<file path="src/rtl/countdown_pkg.sv">
// Shared types and defaults for the countdown sequencer and its watchdog.
package countdown_pkg;
   localparam int CNT_W_DEF   = 5;
   localparam int TIMEOUT_DEF = 40;

   typedef enum logic [2:0] {
      IDLE,
      ISSUE,
      LAUNCH,
      ARMED,
      RUN,
      DONE
   } state_t;
endpackage

</file>
<file path="src/rtl/countdown_watchdog.sv">
// Cycle watchdog: counts enabled cycles since the last clear and flags the
// TIMEOUT-th one, so a ready return on that very cycle still wins.
module countdown_watchdog
   import countdown_pkg::*;
#(
   parameter int TIMEOUT = TIMEOUT_DEF
) (
   input  logic clk,
   input  logic rst,
   input  logic clr,
   input  logic en,
   output logic expired
);
   localparam int WD_W = $clog2(TIMEOUT + 1);

   logic [WD_W-1:0] cnt;

   always_ff @(posedge clk or negedge rst) begin
      if (!rst)
         cnt <= '0;
      else if (clr)
         cnt <= '0;
      else if (en && cnt != WD_W'(TIMEOUT))
         cnt <= cnt + WD_W'(1);
   end

   assign expired = en && (cnt == WD_W'(TIMEOUT - 1));
endmodule

</file>
<file path="src/rtl/countdown_sequencer.sv">
// Runs cmd_reps countdowns on an external 31->0 counter, checking every step
// of the count and aborting through a watchdog if the counter never returns.
module countdown_sequencer
   import countdown_pkg::*;
#(
   parameter int TIMEOUT = TIMEOUT_DEF,
   parameter int CNT_W   = CNT_W_DEF
) (
   input  logic             clk,
   input  logic             rst,
   input  logic             cmd_valid,
   input  logic [3:0]       cmd_reps,
   output logic             cmd_ready,
   output logic             start,
   input  logic             ready,
   input  logic [CNT_W-1:0] q,
   output logic             busy,
   output logic             done,
   output logic             err,
   output logic [3:0]       reps_left
);
   state_t           state, state_nxt;
   logic [CNT_W-1:0] prev_q, prev_q_nxt;
   logic [3:0]       reps_nxt;
   logic             err_nxt;
   logic             wd_clr, wd_en, wd_expired;

   assign cmd_ready = (state == IDLE);
   assign busy      = (state != IDLE);
   assign start     = (state == LAUNCH);
   assign done      = (state == DONE);
   assign wd_clr    = (state == LAUNCH);
   assign wd_en     = (state == ARMED) || (state == RUN);

   countdown_watchdog #(.TIMEOUT(TIMEOUT)) u_wd (
      .clk     (clk),
      .rst     (rst),
      .clr     (wd_clr),
      .en      (wd_en),
      .expired (wd_expired)
   );

   always_ff @(posedge clk or negedge rst) begin
      if (!rst) begin
         state     <= IDLE;
         prev_q    <= '0;
         err       <= 1'b0;
         reps_left <= '0;
      end else begin
         state     <= state_nxt;
         prev_q    <= prev_q_nxt;
         err       <= err_nxt;
         reps_left <= reps_nxt;
      end
   end

   always_comb begin
      state_nxt  = state;
      prev_q_nxt = prev_q;
      err_nxt    = err;
      reps_nxt   = reps_left;
      case (state)
         IDLE: begin
            if (cmd_valid) begin
               reps_nxt  = cmd_reps;
               err_nxt   = 1'b0;
               state_nxt = (cmd_reps == 4'd0) ? DONE : ISSUE;
            end
         end
         ISSUE:  if (ready) state_nxt = LAUNCH;
         LAUNCH: state_nxt = ARMED;
         ARMED: begin
            if (!ready) begin
               prev_q_nxt = q;
               state_nxt  = RUN;
            end else if (wd_expired) begin
               err_nxt   = 1'b1;
               reps_nxt  = '0;
               state_nxt = DONE;
            end
         end
         RUN: begin
            prev_q_nxt = q;
            // Completion is tested first so a return on the expiry cycle is clean.
            if (ready) begin
               reps_nxt  = reps_left - 4'd1;
               state_nxt = (reps_left == 4'd1) ? DONE : ISSUE;
            end else begin
               if (q != prev_q - CNT_W'(1))
                  err_nxt = 1'b1;
               if (wd_expired) begin
                  err_nxt   = 1'b1;
                  reps_nxt  = '0;
                  state_nxt = DONE;
               end
            end
         end
         DONE:    state_nxt = IDLE;
         default: state_nxt = IDLE;
      endcase
   end
endmodule

</file>
<file path="config.mk">
export PLATFORM = ihp-sg13g2
export DESIGN_NAME = countdown_sequencer
export DESIGN_NICKNAME = d
export VERILOG_FILES = /design/src/rtl/countdown_pkg.sv /design/src/rtl/countdown_watchdog.sv /design/src/rtl/countdown_sequencer.sv
export SDC_FILE = /design/constraint.sdc
export NUM_CORES = 1
export LEC_CHECK = 0
export ABC_AREA = 1
export BUFFER_PORTS_ARGS = -buffer_cell sg13g2_buf_2
export CAP_MARGIN = 20
export CORE_MARGIN = 20
export CORE_UTILIZATION = 52
export CTS_BUF_LIST = sg13g2_buf_2
export DETAILED_ROUTE_END_ITERATION = 7
export GPL_TIMING_DRIVEN = 1
export PLACE_DENSITY = 0.81
export SLEW_MARGIN = 15
export SYNTH_ARGS = -nofsm -noshare
export SYNTH_HDL_FRONTEND = slang
export SYNTH_SLANG_ARGS = --single-unit
</file>
<file path="constraint.sdc">
create_clock -name clk -period 1.07 [get_ports clk]
set_clock_uncertainty 0.05 [all_clocks]
set_input_delay 0.214 -clock clk [delete_from_list [all_inputs] [get_ports clk]]
set_output_delay 0.214 -clock clk [all_outputs]
set_load 0.02 [all_outputs]
</file>
==> results.py <==
metrics = {
    "status": {
        "outcome": "finished with violations",
        "violations": "negative setup slack",
    },
    "yosys": {
        "synth_fp_nets": 170,
        "ys_warn_count": 1,
        "synth.ff_latch_count": 19,
        "syn_avg_cell_area_sq_um": 13.5,
        "yosysSeqAreaShare_pct": 44.0,
        "syn_inst": 157,
        "synth.cell_area_sq_um": 2110,
        "synthDistinctLibCells": 21,
    },
    "floorplan": {
        "die-area_sq_um": 10800,
        "die-height_microns": 104,
        "fp.coreArea_sq_um": 3830,
        "nWellTaps": 0,
        "io_pins": 22,
        "fp-row-count": 16,
        "die_width_microns": 104,
        "start_util_pct": 55.2,
    },
    "clock_tree": {
        "htreeDepth": 2,
        "numCtsBuffers": 5,
        "clk_path_buf_depth": 2,
        "cts_tree": "done",
        "clk_pin_slew_ns": 0.08,
        "clock-sinks": 19,
        "clock_latency_ns": 0.21,
        "cts-root-buf": "buf_2",
    },
    "routing": {
        "totalWireLength_mm": 4.85,
        "post-route-drc-count": 0,
        "via_per_inst": 5.80,
        "ant_nets": 0,
        "vias": 1282,
        "first_iter_violations": 68,
        "wire_per_inst_microns": 21.9,
        "dr.pass1.iters": 4,
    },
    "timing": {
        "timing.final.ws_setup_ns": -0.101,
        "maxSlewViolCount": 0,
        "finalCriticalPeriod_ns": 1.17,
        "fin_crit_sh_pct": 109,
        "drv_fanout": 0,
        "max_freq_mhz": 854,
        "hold_violations": 0,
        "finalSetupTns_ns": -0.706,
        "worst_slew_pin_slew_ns": 0.182,
        "rsz0062_at_grt": "true",
        "max_slew_margin_pct": 92.7,
        "setup_violations": 18,
    },
    "power_and_ir_drop": {
        "peakVddDrop_v": 0.00877,
        "power_density_nw_per_um2": 1260,
        "p_leak_nw": 83.7,
        "p_total_mw": 3.51,
    },
    "global_route": {
        "grt_use_metal3_pct": 8.48,
        "antenna_found_initial": 0,
        "grt_most_used_layer": "Metal2",
        "grt_pass1_wl_mm": 7.05,
        "metal4_usage_pct": 0,
        "grt_util_metal2_pct": 16.8,
        "grt_pass1_vias": 1202,
        "grt_max_degree": 8,
        "grtUsageTotal_pct": 6.03,
        "overflow": 0,
    },
    "place": {
        "hpwl_mm": 3.44,
        "gp_congestion": 0.510,
        "io_buffer_count": 21,
    },
    "critical_path": {
        "crit_chain": "nand3_1 > buf_2 > buf_1 > inv_2 > a21oi_1 > nor2_1 > nor2_2 > o21ai_1 > nand2_1 > nand2_1",
        "startpoint": "state[1]",
        "critPathRequiredTime_ns": 1.10,
        "cp.arrival_ns": 1.20,
        "r2r_setup_slack_ns": -0.10,
        "end_kind": "register",
        "reg2reg_from": "state[1]",
        "cp_max_fo": 4,
        "worstSetupPathType": "reg -> reg",
        "start_kind": "register",
        "reg2reg_to": "reps_left[3]",
        "slowest_stage": "dfrbpq_2",
        "critPathMaxStageDelay_ns": 0.22,
        "reg2regPathDepth": 10,
        "cp_common_cell": "nand2_1",
    },
    "worst_hold_path": {
        "holdPathEnd": "prev_q[2]",
        "hold_start": "q[2]",
        "min_path_type": "in -> reg",
        "whs_path_depth": 3,
    },
    "final_layout": {
        "antenna-diode-count": 0,
        "syn_to_final_growth_pct": 32.1,
        "fin_nets": 235,
        "drive_gt1_share_pct": 34.4,
    },
    "run": {
        "drv_cap": 0,
    },
}
area by class of cell:
type                            instances  area, sq um
Clock inverter                          1         5.44
Fill cell                             182         1040
Sequential cell                        19          940
Multi-Input combinational cell        109         1080
Clock buffer                            5         45.4
Inverter                               28          169
Timing Repair Buffer                   59          550
routing by layer:
layer | routed length (microns) | up-vias
Metal5 | 0 | -
Metal3 | 1930 | 59
Metal2 | 2640 | 574
Metal1 | - | 649
Metal4 | 276 | 0
cell usage in the layout, fill, tap and decap left out:
cell type and instances:
buf_2 36, buf_1 24, inv_1 22, nand2_1 20, nor2_1 14, o21ai_1 14
dfrbpq_1 14, nor2_2 7, nand2_2 7, inv_2 6, nand3_1 6, nor3_1 6
xnor2_1 6, a21oi_1 5, a21oi_2 5, dfrbpq_2 5, buf_8 4, nor3_2 3
a22oi_1 3, nand2b_1 2, a221oi_1 2, nor2b_1 2, mux2_1 2, nor4_1 2
inv_4 1, and3_2 1, a21o_1 1, nor2b_2 1
where the power goes:
part / internal (mW) / total (mW) / switching (mW)
Clock: 0.0959 / 0.254 / 0.158
Sequential: 1.38 / 1.53 / 0.151
Combinational: 0.772 / 1.73 / 0.953
state kept, by name (all words and copies together) (netlist names):
signal / flops
err: 1
reps_left: 4
state: 3
prev_q: 5
u_wd.cnt: 6
cell usage after synthesis:
cell	number	area share (%)
nand3_1	6	2.6
nor2b_1	3	1.3
nand2_2	4	2.1
a21oi_1	10	4.3
mux2_1	2	1.7
a22oi_1	3	1.5
and3_1	1	0.60
dfrbpq_1	19	44
xnor2_1	6	4.1
a21o_1	1	0.60
inv_1	27	7.0
nor4_1	2	1.0
nand2_1	23	7.9
a221oi_1	2	1.4
o21ai_1	14	6.0
nor2_2	6	3.1
buf_2	1	0.43
inv_4	1	0.52
nor2_1	15	5.2
nor3_1	9	3.9
nand2b_1	2	0.86
cells by family after synthesis:
group                     Yosys count  synth area share (%)
AOI/OAI and AO/OA                  30                  13.8
and+or+nand+nor                    71                  28.4
muxes                               2                  1.72
buffers and inverters              29                  7.90
xor gates and xnor gates            6                  4.12
DFF                                19                  44.0
how the worst max path moves through the flow:
stage / to / slack, ns
after CTS: busy / -0.02
after global routing: reps_left[3] / -0.18
after global placement: reps_left[2] / 0.01
after detailed placement: reps_left[2] / -0.03
final: reps_left[3] / -0.10
after floorplan: reps_left[3] / 0.0006
critical path, delay by kind of cell, from the launching register on:
kind | cells | cell delay, ns
AO/OA/AOI/OAI | 2 | 0.09
buffers and inverters | 3 | 0.25
flip-flops | 1 | 0.22
AND/OR/NAND/NOR | 5 | 0.42
per-stage QoR:
stage	util [%]	setup WS [ns]	hold slack, ns	instances	area, sq um
finish	72.9	-0.101	0.129	221	2790
floorplan	-	0.000636	0.229	157	2110
CTS	68.8	-0.0244	0.128	216	2630
global placement	63.6	0.0131	0.241	196	2440
detailed placement	63.6	-0.0346	0.242	196	2440
global route	72.9	-0.177	0.115	221	2790
timing repair:
action | 4_1_cts | 5_1_grt
cloned | 0 | 0
setup endpoints to repair | 12 | 21
setup buffers | 14 | 6
hold buffers | 0 | 0
pin swaps | 4 | 11
resized for setup | 9 | 30
(Power assumes the default switching activity.)
